File: src/rtl/cnn_seq_pkg.sv
// cnn_seq_pkg: shared state encoding, defaults and sizing helper for the layer sequencer.
package cnn_seq_pkg;
   localparam int DEF_NUM_STAGES     = 8;
   localparam int DEF_TIMEOUT_CYCLES = 65536;
   localparam logic [2:0] ST_IDLE   = 3'd0;
   localparam logic [2:0] ST_LAUNCH = 3'd1;
   localparam logic [2:0] ST_WAIT   = 3'd2;
   localparam logic [2:0] ST_FINISH = 3'd3;
   localparam logic [2:0] ST_ERR    = 3'd4;
   typedef enum logic [2:0] {
      S_IDLE   = ST_IDLE,
      S_LAUNCH = ST_LAUNCH,
      S_WAIT   = ST_WAIT,
      S_FINISH = ST_FINISH,
      S_ERR    = ST_ERR
   } seq_state_e;
   function automatic int idx_width(input int n);
      return n > 1 ? $clog2(n) : 1;
   endfunction
endpackage

File: src/rtl/seq_next_stage.sv
// seq_next_stage: lowest available stage index at or above base, with a none flag.
import cnn_seq_pkg::*;
module seq_next_stage #(
   parameter  int N  = DEF_NUM_STAGES,
   localparam int SW = idx_width(N)
) (
   input  logic [N-1:0]  avail,
   input  logic [SW:0]   base,
   output logic [SW-1:0] idx,
   output logic          none
);
   always_comb begin
      idx  = '0;
      none = 1'b1;
      for (int i = N - 1; i >= 0; i--)
         if (avail[i] && i >= int'(base)) begin
            idx  = SW'(i);
            none = 1'b0;
         end
   end
endmodule

File: src/rtl/layer_sequencer.sv
// layer_sequencer: launches non-skipped CNN stages in order and waits for each done.
// Define LAYER_SEQ_WATCHDOG_EN to enable the per-stage busy watchdog (error/err_stage).
import cnn_seq_pkg::*;
module layer_sequencer #(
   parameter  int NUM_STAGES     = DEF_NUM_STAGES,
   parameter  int TIMEOUT_CYCLES = DEF_TIMEOUT_CYCLES,
   localparam int SW             = idx_width(NUM_STAGES)
) (
   input  logic                  clk,
   input  logic                  rst_n,
   input  logic                  run_start,
   input  logic                  abort,
   input  logic [NUM_STAGES-1:0] skip_mask,
   input  logic [NUM_STAGES-1:0] stage_done,
   output logic [NUM_STAGES-1:0] stage_start,
   output logic [SW-1:0]         cur_stage,
   output logic                  busy,
   output logic                  run_done,
   output logic                  error,
   output logic [SW-1:0]         err_stage
);
   logic [2:0]            state, state_d;
   logic [NUM_STAGES-1:0] mask_q;
   logic [SW-1:0]         nx_idx;
   logic                  nx_none, idle, accept, done_hit, tmo;
   assign idle     = state == ST_IDLE;
   assign accept   = idle && run_start && !abort;
   assign done_hit = stage_done[cur_stage];
   // In IDLE search the incoming mask from 0; otherwise the latched mask above cur_stage.
   seq_next_stage #(.N(NUM_STAGES)) u_next (
      .avail (idle ? ~skip_mask : ~mask_q),
      .base  (idle ? '0 : (SW+1)'(cur_stage) + (SW+1)'(1)),
      .idx   (nx_idx),
      .none  (nx_none)
   );
   always_comb begin
      state_d = state;
      case (state)
         ST_IDLE:   state_d = accept ? (nx_none ? ST_FINISH : ST_LAUNCH) : ST_IDLE;
         ST_LAUNCH: state_d = abort ? ST_IDLE : ST_WAIT;
         ST_WAIT:   state_d = abort ? ST_IDLE : done_hit ? (nx_none ? ST_FINISH : ST_LAUNCH) : tmo ? ST_ERR : ST_WAIT;
         default:   state_d = ST_IDLE;
      endcase
   end
   always_ff @(posedge clk or negedge rst_n)
      if (!rst_n) begin
         state       <= ST_IDLE;
         busy        <= 1'b0;
         run_done    <= 1'b0;
         stage_start <= '0;
         cur_stage   <= '0;
         mask_q      <= '0;
      end else begin
         state       <= state_d;
         busy        <= state_d != ST_IDLE;
         run_done    <= state_d == ST_FINISH;
         stage_start <= state_d == ST_LAUNCH ? NUM_STAGES'(1) << nx_idx : '0;
         if (state_d == ST_LAUNCH) cur_stage <= nx_idx;
         if (accept) mask_q <= skip_mask;
      end
`ifdef LAYER_SEQ_WATCHDOG_EN
   localparam int CW = $clog2(TIMEOUT_CYCLES + 1);
   logic [CW-1:0] cnt;
   assign tmo = cnt == CW'(TIMEOUT_CYCLES - 1);
   always_ff @(posedge clk or negedge rst_n)
      if (!rst_n) begin
         cnt       <= '0;
         error     <= 1'b0;
         err_stage <= '0;
      end else begin
         if (state == ST_LAUNCH) cnt <= '0;
         else if (state == ST_WAIT) cnt <= cnt + CW'(1);
         if (accept) error <= 1'b0;
         else if (state_d == ST_ERR) begin
            error     <= 1'b1;
            err_stage <= cur_stage;
         end
      end
`else
   assign tmo       = 1'b0;
   assign error     = 1'b0;
   assign err_stage = '0;
`endif
endmodule

File: config.mk
export PLATFORM = ihp-sg13g2
export DESIGN_NAME = layer_sequencer
export DESIGN_NICKNAME = d
export VERILOG_FILES = /design/src/rtl/cnn_seq_pkg.sv /design/src/rtl/seq_next_stage.sv /design/src/rtl/layer_sequencer.sv
export SDC_FILE = /design/constraint.sdc
export NUM_CORES = 1
export LEC_CHECK = 0
export ABC_AREA = 1
export BUFFER_PORTS_ARGS = -buffer_cell sg13g2_buf_2
export CAP_MARGIN = 20
export CORE_MARGIN = 20
export CORE_UTILIZATION = 49
export CTS_BUF_LIST = sg13g2_buf_8
export DETAILED_ROUTE_END_ITERATION = 6
export PLACE_DENSITY = 0.74
export SLEW_MARGIN = 25
export SYNTH_ARGS = -nofsm -noshare
export SYNTH_HDL_FRONTEND = slang
export SYNTH_SLANG_ARGS = --single-unit
File: constraint.sdc
create_clock -name clk -period 1.9 [get_ports clk]
set_clock_uncertainty 0.2 [all_clocks]
set_input_delay 0.285 -clock clk [delete_from_list [all_inputs] [get_ports clk]]
set_output_delay 0.285 -clock clk [all_outputs]
set_load 0.01 [all_outputs]
; ---- Word-level counts from Yosys, hierarchy flattened
; Cells that the tools add are included.
[op_classes]
addsub = 1
n_lt_le_gt_ge = 9
n_eq_ne = 4
shifts = 1
mux = 27
bitwise_logic = 2
reduce_logical = 13
[ops]
columns = cell, n
row1 = 3-bit two-way mux, 9
row2 = "3-bit by 4-bit >= comparator with 1-bit output, first input constant", 4
row3 = 8-bit two-way mux, 2
row4 = 8-bit inverter, 2
row5 = 1-bit logical AND, 10
row6 = 1-bit two-way mux, 9
row7 = 3-bit case mux with 3 select lines, 1
row8 = "1-bit by 4-bit >= comparator with 1-bit output, first input constant", 2
row9 = "2-bit by 4-bit >= comparator with 1-bit output, first input constant", 2
row10 = 2-bit two-way mux, 4
row11 = "1-bit by 3-bit left shift with 8-bit output, first input constant", 1
row12 = "3-bit by 1-bit equality test with 1-bit output, second input constant", 2
row13 = "3-bit by 2-bit equality test with 1-bit output, second input constant", 2
row14 = "3-bit by 1-bit adder with 4-bit output, second input constant", 1
row15 = "3-bit by 4-bit < comparator with 1-bit output, second input constant", 1
row16 = 4-bit two-way mux, 1
row17 = 1-bit binary-select mux with 3-bit select, 1
row18 = 3-bit zero test, 1
row19 = 3-bit nonzero test, 1
row20 = 1-bit zero test, 1
[totals]
regBits = 24
inputBits = 20
out_inout_bits = 17
wordCells = 63

; ---- Longest topological paths before layout
; Gate-level depths: netlist of the first run.
[logic_depth]
depth_word = 18
mapped_depth = 17
mapped_depth_nobuf = 15

; ---- Hierarchy
; A second synthesis of the first run with hierarchy kept.
[hier_totals]
hier_cells = 177
area_unflattened_um2 = 2369.6
[modules_own_cells]
columns = module, n_inst, cells_per_inst, area_per_inst_um2, seq_area_each_um2
row1 = layer_sequencer, 1, 142, 2086.6, 1126.7
row2 = seq_next_stage, 1, 35, 283.0, 0.0

; ---- Least setup slack after synthesis of the first run
; OpenSTA, ideal clock, no wires.
[synth_path]
path_kind = register to register
startpoint = register state[1]
endpoint = register cur_stage[2]
setup_time_ps = 126
arrival_time_ps = 1144
required_ps = 1574
slack_ps = 430
stages_incl_launch_ff = 17
path_buffers = 2
path_cell_list = dfrbpq_1 nor2_2 buf_8 nor2_2 nand2_2 nand2b_2 nand2b_2 nor2_2 nand2_2 nand2_2 nand2_2 nand2_2 nand2_2 nand3_1 buf_4 nand2_2 nand2_1
[synth_between]
elab_chain_len = 17
word_cells_on_any_way = 45
cone_classes = order compare (8) / eq/ne (3) / mux (23) / reduce/logical (11)
[synth_lines]
columns = element, line
row1 = from (decl), layer_sequencer.sv:22  ; logic [2:0] state, state_d;
row2 = from (signal assigned), layer_sequencer.sv:54  ; state <= state_d;
row3 = 3-bit zero test, "layer_sequencer.sv:26, layer_sequencer.sv:38"
row4 = 4-bit two-way mux, layer_sequencer.sv:32  ; .base (idle ? '0 : (SW+1)'(cur_stage) + (SW+1)'(1)),
row5 = 3-bit by 4-bit >= comparator with 1-bit output, seq_next_stage.sv:16  ; if (avail[i] && i >= int'(base)) begin
row6 = 1-bit logical AND, seq_next_stage.sv:16
row7 = 1-bit two-way mux (8 in series), seq_next_stage.sv:16
row8 = 2-bit two-way mux, "layer_sequencer.sv:39, layer_sequencer.sv:41"
row9 = 2-bit two-way mux (2 in series), layer_sequencer.sv:41  ; ST_WAIT: state_d = abort ? ST_IDLE : done_hit ? (nx_none ? ST_FINISH : ST_LAUNCH) : tmo ? ST_ERR : ST_WAIT;
row10 = 3-bit case mux with 3 select lines, layer_sequencer.sv:38  ; case (state)
row11 = 3-bit by 1-bit equality test with 1-bit output, layer_sequencer.sv:58  ; if (state_d == ST_LAUNCH) cur_stage <= nx_idx;
row12 = to (signal assigned), layer_sequencer.sv:58
row13 = to (decl), layer_sequencer.sv:16  ; output logic [SW-1:0] cur_stage,
; Parallel ways exist; a longest one is shown, timed or not.
; A chain may end at the register's enable or synchronous reset.

; ---- Worst setup path in the final report of the first run
[layout_path]
startpoint = register state[1]
endpoint = register cur_stage[1]
; The elaborated chain is that of the path after synthesis.

==> flow_metrics.py, run 1 <==
metrics = {
    "die": {
        "initial_core_util_pct": 52.6,
        "die-area_um2": 11800,
        "n_tap_cell": 0,
        "core_um2": 4380,
        "rows": 17,
        "die_h_um": 109,
        "io_pins": 37,
        "die_x_um": 109,
    },
    "sta": {
        "hold_violations": 0,
        "layout_setup_ws_ns": 0.122,
        "fin_crit_ns": 1.78,
        "slew_violations": 0,
        "hold-worst-slack_ns": 0.0951,
        "worstMarginPinSlew_ns": 0.230,
        "fanout_violations": 0,
        "post-route-period-util_pct": 93.6,
        "max_slew_margin_pct": 90.8,
        "fmax_ghz": 0.562,
        "setup_viol": 0,
    },
    "pwr": {
        "p_int_w": 0.00116,
        "p_per_area_nw_per_um2": 599,
        "power.clock.fraction_pct": 19.8,
        "power_frac_comb_pct": 29.8,
        "p_sw_w": 0.000461,
        "peakVddDrop_v": 0.00411,
        "p_sw_share_pct": 28.3,
        "seq_power_share_pct": 50.4,
        "cellLeakagePower_nw": 118,
    },
    "layout": {
        "n_antenna_cell": 0,
        "drive_above_1_share_pct": 33.7,
        "final_nets": 216,
        "nFillCells": 241,
        "seqCellArea_um2": 1080,
        "multi_input_area_um2": 1030,
        "syn2layout_area_growth_pct": 17.9,
    },
    "synth": {
        "synthSimpleGateAreaFrac_pct": 37.1,
        "yosysUniqueCellTypes": 26,
        "synth_mux_area_share_pct": 3.94,
        "postSynthRegisterBits": 22,
        "synthDominantCellAreaShare_pct": 46.8,
        "synth_area_um2": 2300,
        "synth_compound_area_share_pct": 3.62,
        "yosysSeqAreaShare_pct": 46.8,
        "yosysWarnings": 1,
        "yosysTopAreaCell": "dfrbpq_1",
        "postSynthCellCount": 152,
        "syn_avg_cell_area_um2": 15.1,
        "synth.area.top_cells": "dfrbpq_1 47%, nand2_1 10%, nand2_2 6.1%",
        "synth_xor_area_share_pct": 0,
        "synth_comb_area_leader": "simple AND/OR/NAND/NOR gates",
    },
    "clock_network": {
        "cts_buffers": 5,
        "cts-root-buf": "buf_8",
        "clock_sinks": 22,
        "clock_path_buffers": 2,
        "tritoncts": "built",
        "h-tree-depth": 2,
        "path_clk_slew_ns": 0.03,
        "clk_latency_ns": 0.14,
        "cts_hold_buf": 0,
    },
    "placed_design": {
        "port_buffers": 32,
        "place_congestion": 0.528,
        "dpl.hpwl_mm": 3.62,
        "dp_slack_ns": -0.0114,
    },
    "worst_setup_path": {
        "cp_common_cell": "nand2_2",
        "path_class": "flop to flop",
        "slowest_delay_ns": 0.21,
        "crit_slowest_cell": "buf_1",
        "required_ns": 1.72,
        "crit_chain": "nor2_2 -> buf_1 -> nand2_1 -> nand3_1 -> nand2_1 -> nor2b_2 -> nand2_2 -> nand2_2 -> nand2_2 -> nand2_2 -> nand2_2 -> nand3_1 -> buf_2 -> nand2_2 -> nand2_1",
        "crit_path_start_kind": "flop",
        "cp-end-kind": "flop",
        "arrival_ns": 1.60,
        "crit_path_max_fanout": 6,
        "regToRegSetupSlack_ns": 0.12,
    },
    "global_route": {
        "grtUsageTotal_pct": 5.54,
        "antenna_found_initial": 0,
        "first_global_vias": 1120,
        "metal2_usage_pct": 14.8,
        "grt-busiest-layer": "Metal2",
        "grt_pass1_wl_mm": 7.14,
        "grt_max_degree": 9,
        "gr-usage-metal4_pct": 0,
        "grt_overflow": 0,
        "globalRoutemetal3Util_pct": 8.24,
    },
    "route": {
        "wire_per_inst_um": 23.2,
        "drcViolationCount": 0,
        "drt_iter0_drc": 53,
        "wl_mm": 4.55,
        "ant_nets": 0,
        "num_vias": 1091,
        "viasPerCell": 5.57,
        "dr.pass1.iters": 4,
    },
    "status": {
        "status": "complete, no violations",
    },
    "hold_path": {
        "min_path_type": "flop to flop",
    },
    "job": {
        "max_cap_violations": 0,
    },
}
synth_stat cells, drive strengths merged:
cell     n
and2     2
nand4    4
tielo    1
nor2    16
a21oi    5
o21ai    3
nand3   12
mux2     5
nor4     1
buf      9
nand2   45
nor2b    5
inv     11
or2      1
nor3     5
nand2b   5
dfrbpq  22
power by group through the flow:
stage | logic (W) | registers, W | clock network (W)
global placement | 0.000452 | 0.000822 | 0
global route | 0.000541 | 0.000828 | 0.000340
CTS | 0.000479 | 0.000820 | 0.000326
floorplan | 0.000382 | 0.000814 | 0
finish | 0.000485 | 0.000820 | 0.000321
detailed placement | 0.000469 | 0.000825 | 0
per-stage QoR:
stage	instance area, µm²	TNS (ns)	utilization [%]	total power [W]	cells
3_5_place_dp	2550	-0.0114	58.2	0.00129	186
4_1_cts	2690	0	61.5	0.00163	195
3_3_place_gp	2550	0	58.2	0.00127	186
2_1_floorplan	2320	0	-	0.00120	155
6_report	2710	0	62.0	0.00163	196
5_1_grt	2710	-0.00230	62.0	0.00171	196
per-layer routing:
layer,vias to the layer above,wire length (µm),share of wire (%)
Metal1,581,-,-
Metal2,498,2480,54
Metal3,12,2020,44
Metal4,0,49,1.1
Metal5,-,0,0
sequential cells by signal (all words and copies together) (netlist names):
name         count
busy             1
cur_stage        3
mask_q           7
run_done         1
stage_start      8
state            2
layout make-up:
class / instances / area share (%)
clock buffer: 5 / 4.34
timing repair buffer: 43 / 14.0
inverter: 11 / 2.41
sequential: 22 / 39.7
clock inverter: 2 / 0.401
multi-input combinational: 109 / 38.1
tie: 4 / 1.07
worst paths after layout:
| kind | from | endpoint | cells past startpoint |
|---|---|---|---|
| max | state[1] | cur_stage[1] | 15 |
| min in group asynchronous | rst_n | run_done | 1 |
| min reg2reg | mask_q[2] | mask_q[2] | 2 |
| min | mask_q[2] | mask_q[2] | 2 |
| max in group asynchronous | rst_n | mask_q[2] | 2 |
| max reg2reg | state[1] | cur_stage[1] | 15 |
cell families (layout without fill, tap and decap cells):
family	Yosys count	after routing
buffers and inverters	20	61
AO/OA/AOI/OAI	8	8
multiplexers	5	5
flip-flops	22	22
other	1	4
AND/OR/NAND/NOR	96	96
cell usage in the layout, fill, tap and decap left out, types with 5 or more instances in the layout:
master | synthesis | routed
buf_2 | 1 | 33
nand2_1 | 32 | 32
dfrbpq_1 | 22 | 22
nand2_2 | 13 | 13
inv_1 | 10 | 12
nand3_1 | 12 | 12
nor2_1 | 11 | 11
buf_1 | 4 | 9
nor2_2 | 5 | 5
nor3_1 | 5 | 5
mux2_1 | 5 | 5
buf_8 | 3 | 5
critical path: cells and delay by family (launching register included):
| kind | cells | cell delay [ns] |
|---|---|---|
| buf+inv | 2 | 0.33 |
| simple gates | 13 | 0.93 |
| flops | 1 | 0.19 |
what timing repair did:
item                                    CTS  global route
gates resized for setup                   0             1
pin swaps                                 0             1
endpoints found under the setup margin    1             4
setup buffers                             2             1
Note: power is estimated with default switching activity, not from simulation.
==> run 2: changes to the inputs <==
Settings changed: PLACE_DENSITY 0.74 to 0.76, SETUP_SLACK_MARGIN from default to 0.15.
Clock period 1.9 ns to 1.8 ns, I/O delays scaled along.
==> flow_metrics.py, run 2 (synthesis results as in run 1) <==
metrics = {
    "status": {
        "status": "complete, no violations",
    },
    "die": {
        "n_tap_cell": 0,
        "die_x_um": 109,
        "die_h_um": 109,
        "io_pins": 37,
        "rows": 17,
        "initial_core_util_pct": 52.6,
        "die-area_um2": 11800,
        "core_um2": 4380,
    },
    "worst_setup_path": {
        "path_class": "flop to flop",
        "cp-end-kind": "flop",
        "arrival_ns": 1.43,
        "crit_chain": "nor2_2 -> buf_8 -> nor2_2 -> nand2_2 -> nand2b_2 -> nand2b_2 -> nor2_2 -> nand2_2 -> nand2_2 -> nand2_2 -> nand2_2 -> nand2_2 -> nand3_1 -> buf_2 -> nand2_2 -> nand2_1",
        "required_ns": 1.62,
        "slowest_delay_ns": 0.19,
        "cp_top_family": "simple AND/OR/NAND/NOR gates",
        "crit_slowest_cell": "dfrbpq_2",
        "cp_common_cell": "nand2_2",
        "cp_num_buf_inv": 2,
        "crit_path_max_fanout": 8,
        "crit_path_start_kind": "flop",
    },
    "layout": {
        "largest_reg_flops": 8,
        "regMostFlops": "stage_start",
        "finalCoreUtilization_pct": 65.3,
        "layout_commonest_cell": "buf_2",
        "final_nets": 227,
        "nFillCells": 231,
        "syn2layout_area_growth_pct": 24.2,
        "drive_above_1_share_pct": 39.1,
        "n_antenna_cell": 0,
        "reg_top3": "stage_start (8), mask_q (7), cur_stage (3)",
        "final_cell_mix": "37 x buf_2, 32 x nand2_1, 17 x dfrbpq_1",
    },
    "global_route": {
        "grt_overflow": 0,
        "grt_pass1_wl_mm": 7.14,
        "antenna_found_initial": 0,
        "grtUsageTotal_pct": 5.50,
        "first_global_vias": 1171,
        "grt_max_degree": 9,
    },
    "pwr": {
        "peakVddDrop_v": 0.00779,
        "power.clock.fraction_pct": 18.6,
        "seq_power_share_pct": 49.0,
        "p_int_w": 0.00128,
        "power_frac_comb_pct": 32.4,
        "cellLeakagePower_nw": 113,
        "p_sw_w": 0.000494,
        "p_per_area_nw_per_um2": 619,
        "p_sw_share_pct": 27.9,
    },
    "route": {
        "drt_iter0_drc": 64,
        "viasPerCell": 5.46,
        "wl_mm": 4.63,
        "drcViolationCount": 0,
        "num_vias": 1131,
        "ant_nets": 0,
        "wire_per_inst_um": 22.4,
        "dr.pass1.iters": 4,
    },
    "sta": {
        "post-route-period-util_pct": 89.7,
        "fanout_violations": 0,
        "fmax_ghz": 0.619,
        "hold_violations": 0,
        "setup_viol": 0,
        "fin_crit_ns": 1.61,
        "max_slew_margin_pct": 90.3,
        "rsz0062_at_grt": "yes",
        "fin_setup_tns_ns": 0,
        "worstMarginPinSlew_ns": 0.244,
        "slew_violations": 0,
    },
    "hold_path": {
        "min_path_type": "flop to flop",
    },
    "clock_network": {
        "path_clk_slew_ns": 0.03,
        "cts-root-buf": "buf_8",
        "clock_path_buffers": 2,
        "h-tree-depth": 2,
        "clock_sinks": 22,
        "cts_hold_buf": 0,
        "tritoncts": "built",
        "cts_buffers": 5,
        "clk_latency_ns": 0.14,
    },
    "job": {
        "max_cap_violations": 0,
    },
    "placed_design": {
        "dpl.hpwl_mm": 3.57,
        "place_congestion": 0.544,
        "port_buffers": 32,
    },
}
==> run 2: cell count changes in the layout (fill, tap and decap cells not counted), sizes merged <==
cell / change
buf: +11
==> run 2: worst paths after layout <==
check / from / endpoint / slack (ns) / cells past startpoint
worst min register to register: mask_q[4] / mask_q[4] / 0.1 / 2
worst min-delay path: mask_q[4] / mask_q[4] / 0.1 / 2
worst max-delay path: state[1] / cur_stage[1] / 0.19 / 16
min in group asynchronous: rst_n / state[0] / 0.15 / 1
max in group asynchronous: rst_n / stage_start[3] / 0.95 / 2
worst max register to register: state[1] / cur_stage[1] / 0.19 / 16
==> run 2: area by class of cell <==
cell class              count  area [µm²]  share of cell area [%]
clock inverters             2        10.9                   0.381
inverters                  11        65.3                    2.28
repair buffers             54         483                    16.9
tie cells                   4        29.0                    1.02
multi-input cells         109        1070                    37.3
flip-flops and latches     22        1090                    38.0
clock buffers               5         118                    4.12
==> run 2: tightest hold or removal path, cell delays in order, from the launching register on <==
cell	delay, ns
dfrbpq_1	0.18
nand2_1	0.04
o21ai_1	0.04
==> run 2: metrics by stage <==
| stage | hold slack, ns | cell area (µm²) | instances | total power, W | setup WS (ns) |
|---|---|---|---|---|---|
| finish | 0.0960 | 2860 | 207 | 0.00177 | 0.185 |
| global route | 0.104 | 2860 | 207 | 0.00187 | 0.0652 |
| CTS | 0.0959 | 2740 | 198 | 0.00173 | 0.131 |
| detailed placement | 0.0874 | 2580 | 190 | 0.00137 | 0.0872 |
| global placement | 0.0820 | 2580 | 190 | 0.00135 | 0.125 |
| floorplan | 0.0691 | 2320 | 155 | 0.00126 | 0.330 |
==> run 2: layer usage <==
metal | vias to the layer above | routed length [µm] | global-route usage, %
Metal2 | 499 | 2420 | 13.6
Metal3 | 26 | 2030 | 8.99
Metal4 | 0 | 181 | 0
Metal5 | - | 0 | 0
Metal1 | 606 | - | -
==> run 2: repair_timing <==
| action | in CTS | in global routing |
|---|---|---|
| resized for setup | 4 | 14 |
| setup buffers | 1 | 9 |
| pin swaps | 1 | 4 |
| setup endpoints to repair | 9 | 12 |
| hold endpoints to repair | 0 | 0 |
==> run 2: power groups by stage <==
stage                     logic [W]  clock network [W]  registers (W)
after floorplan            0.000404                  0       0.000859
after global placement     0.000485                  0       0.000865
after detailed placement   0.000498                  0       0.000869
after CTS                  0.000522           0.000339       0.000865
after global routing       0.000637           0.000356       0.000878
final                      0.000573           0.000329       0.000868
==> run 3: changes to the inputs <==
Settings changed: PLACE_DENSITY 0.76 to 0.75, SYNTH_HIERARCHICAL from default to 1.
==> flow_metrics.py, run 3 <==
metrics = {
    "sta": {
        "hold_violations": 0,
        "slew_violations": 0,
        "worstMarginPinSlew_ns": 0.247,
        "fanout_violations": 0,
        "post-route-period-util_pct": 102,
        "fin_setup_tns_ns": -0.209,
        "max_slew_margin_pct": 90.2,
        "fmax_ghz": 0.543,
        "fin_crit_ns": 1.84,
        "rsz0062_at_grt": "yes",
        "layout_setup_ws_ns": -0.0402,
        "setup_viol": 10,
    },
    "die": {
        "die-area_um2": 12000,
        "die_h_um": 110,
        "rows": 17,
        "core_um2": 4440,
        "n_tap_cell": 0,
        "io_pins": 37,
        "initial_core_util_pct": 53.3,
        "die_x_um": 110,
    },
    "worst_setup_path": {
        "crit_path_max_fanout": 8,
        "r2r.worst_path.cells": 18,
        "regToRegSetupSlack_ns": -0.04,
        "reg2reg_to": "stage_start[3]",
        "path_class": "flop to flop",
        "rr_startpoint": "state[0]",
        "crit_path_start_kind": "flop",
        "arrival_ns": 1.65,
        "required_ns": 1.61,
        "cp-end-kind": "flop",
    },
    "synth": {
        "synth_mux_area_share_pct": 0,
        "yosysUniqueCellTypes": 22,
        "synthSimpleGateAreaFrac_pct": 36.3,
        "synth_comb_area_leader": "simple AND/OR/NAND/NOR gates",
        "yosysTopAreaCell": "dfrbpq_1",
        "synth_flop_cell": "dfrbpq_1",
        "syn_avg_cell_area_um2": 13.4,
        "yosysSeqAreaShare_pct": 47.5,
        "synth_common_cells": "43 x nand2_1, 23 x dfrbpq_1, 18 x inv_1, 17 x o21ai_1, 14 x nor2_1",
        "yosysWarnings": 4,
        "yosysMostFrequentCell": "nand2_1",
        "postSynthCellCount": 177,
        "postSynthRegisterBits": 23,
        "synth.area.top_cells": "dfrbpq_1 48%, nand2_1 13%, o21ai_1 6.5%",
        "synth_xor_area_share_pct": 0,
        "synthDominantCellAreaShare_pct": 47.5,
        "synth_compound_area_share_pct": 8.04,
        "synth_area_um2": 2370,
    },
    "global_route": {
        "first_global_vias": 1352,
        "grtUsageTotal_pct": 6.12,
        "grt_max_degree": 9,
        "grt_pass1_wl_mm": 8.30,
        "antenna_found_initial": 0,
        "grt_overflow": 0,
    },
    "placed_design": {
        "port_buffers": 32,
        "dp_slack_ns": -0.0834,
        "place_congestion": 0.529,
        "dpl.hpwl_mm": 4.12,
        "dpl_cell_area_um2": 2830,
    },
    "route": {
        "wire_per_inst_um": 21.7,
        "drt_iter0_drc": 112,
        "drcViolationCount": 0,
        "dr_wl_metal4_um": 379,
        "metal2_length_mm": 3.02,
        "ant_nets": 0,
        "num_vias": 1373,
        "wl_metal3_mm": 2.10,
        "dr.pass1.iters": 4,
        "wl_mm": 5.50,
        "viasPerCell": 5.41,
    },
    "hold_path": {
        "min_path_type": "flop to flop",
        "holdPathStages": 2,
        "min_to": "mask_q[2]",
        "min_from": "mask_q[2]",
    },
    "layout": {
        "nFillCells": 212,
        "layout_commonest_cell": "buf_2",
        "postLayoutCellArea_um2": 3250,
        "multi_input_area_um2": 1170,
        "drive_above_1_share_pct": 35.0,
        "n_antenna_cell": 0,
        "final_nets": 273,
        "final_cell_mix": "38 x buf_2, 37 x nand2_1, 34 x buf_1",
        "syn2layout_area_growth_pct": 37.3,
        "finalCoreUtilization_pct": 73.2,
        "seqCellArea_um2": 1130,
        "reg_top3": "mask_q (8), stage_start (8), cur_stage (3)",
    },
    "pwr": {
        "power.clock.fraction_pct": 15.9,
        "p_total_w": 0.00215,
        "peakVddDrop_v": 0.0128,
        "power_frac_comb_pct": 41.0,
        "p_sw_w": 0.000703,
        "p_per_area_nw_per_um2": 660,
        "p_sw_share_pct": 32.7,
        "cellLeakagePower_nw": 95.6,
        "seq_power_share_pct": 43.1,
        "p_int_w": 0.00145,
    },
    "clock_network": {
        "tritoncts": "built",
        "clk_latency_ns": 0.14,
        "clock_path_buffers": 2,
        "h-tree-depth": 2,
        "path_clk_slew_ns": 0.03,
        "clock_sinks": 23,
        "cts_buffers": 5,
        "cts-root-buf": "buf_8",
        "cts_hold_buf": 0,
    },
    "status": {
        "violations": "setup timing",
        "status": "complete, but fails checks",
    },
    "job": {
        "max_cap_violations": 0,
    },
}
## run 3: cell count changes after synthesis, sizes merged, moves of 2 or more
cell,delta
inv,+9
mux2,-5
nand2,+5
nand2b,+2
nor3,+2
o21ai,+14
## run 3: worst max-delay path, stage by stage, from the launching register on
cell and delay, ns:
dfrbpq_2 0.18, nor2_2 0.09, buf_2 0.10, buf_8 0.08, buf_8 0.07, nand2_1 0.04, o21ai_1 0.05, nand3_1 0.15
nand2_2 0.07, nor2_2 0.04, and2_1 0.09, inv_2 0.03, nand3_1 0.07, nand2_1 0.06, nand2_2 0.05, nand2_2 0.04
nand3_1 0.10, buf_2 0.14, nor3_2 0.08
## run 3: timing repair
action                                  in CTS  in global routing
resized for setup                           13                 20
setup buffers                               12                  6
pin swaps                                    9                 14
endpoints found under the setup margin      14                 14
## run 3: power by group through the flow
stage | logic, W | clock network [W] | registers [W]
floorplan | 0.000448 | 0 | 0.000948
global placement | 0.000630 | 0 | 0.000928
detailed placement | 0.000666 | 0 | 0.000931
CTS | 0.000751 | 0.000347 | 0.000923
global route | 0.000970 | 0.000367 | 0.000933
finish | 0.000881 | 0.000342 | 0.000925
## run 3: metal layers
layer   global-route usage [%]  vias up  share of wire [%]
Metal5                       0        -                  0
Metal4                   0.355        0                6.9
Metal3                    8.42       66                 38
Metal2                    16.9      580                 55
Metal1                       -      727                  -
## run 3: cell families after synthesis
kind of cell,count (synthesis)
AOI/OAI and AO/OA,21
buffers and inverters,29
DFF,23
other,1
and+or+nand+nor,103
## run 3: worst max path at each step
stage	start	to	slack [ns]	depth (start not counted)
after floorplan	cur_stage[0]	cur_stage[2]	0.08	19
after global placement	state[0]	stage_start[0]	0.01	17
after detailed placement	state[0]	stage_start[0]	-0.08	17
after CTS	state[1]	stage_start[3]	-0.04	17
after global routing	cur_stage[0]	stage_start[3]	-0.19	18
final	state[0]	stage_start[3]	-0.04	18
## run 3: final cells by class
class | count | area share, %
timing repair buffer | 75 | 20.4
sequential | 23 | 34.9
tie | 4 | 0.892
multi-input combinational | 124 | 36.0
clock inverter | 3 | 0.502
inverter | 20 | 3.74
clock buffer | 5 | 3.63
## run 3: metrics by stage
stage	hold WS [ns]	instances
floorplan	0.0696	180
CTS	0.0927	248
detailed placement	0.0831	228
global route	0.106	254
finish	0.0925	254
global placement	0.0802	228
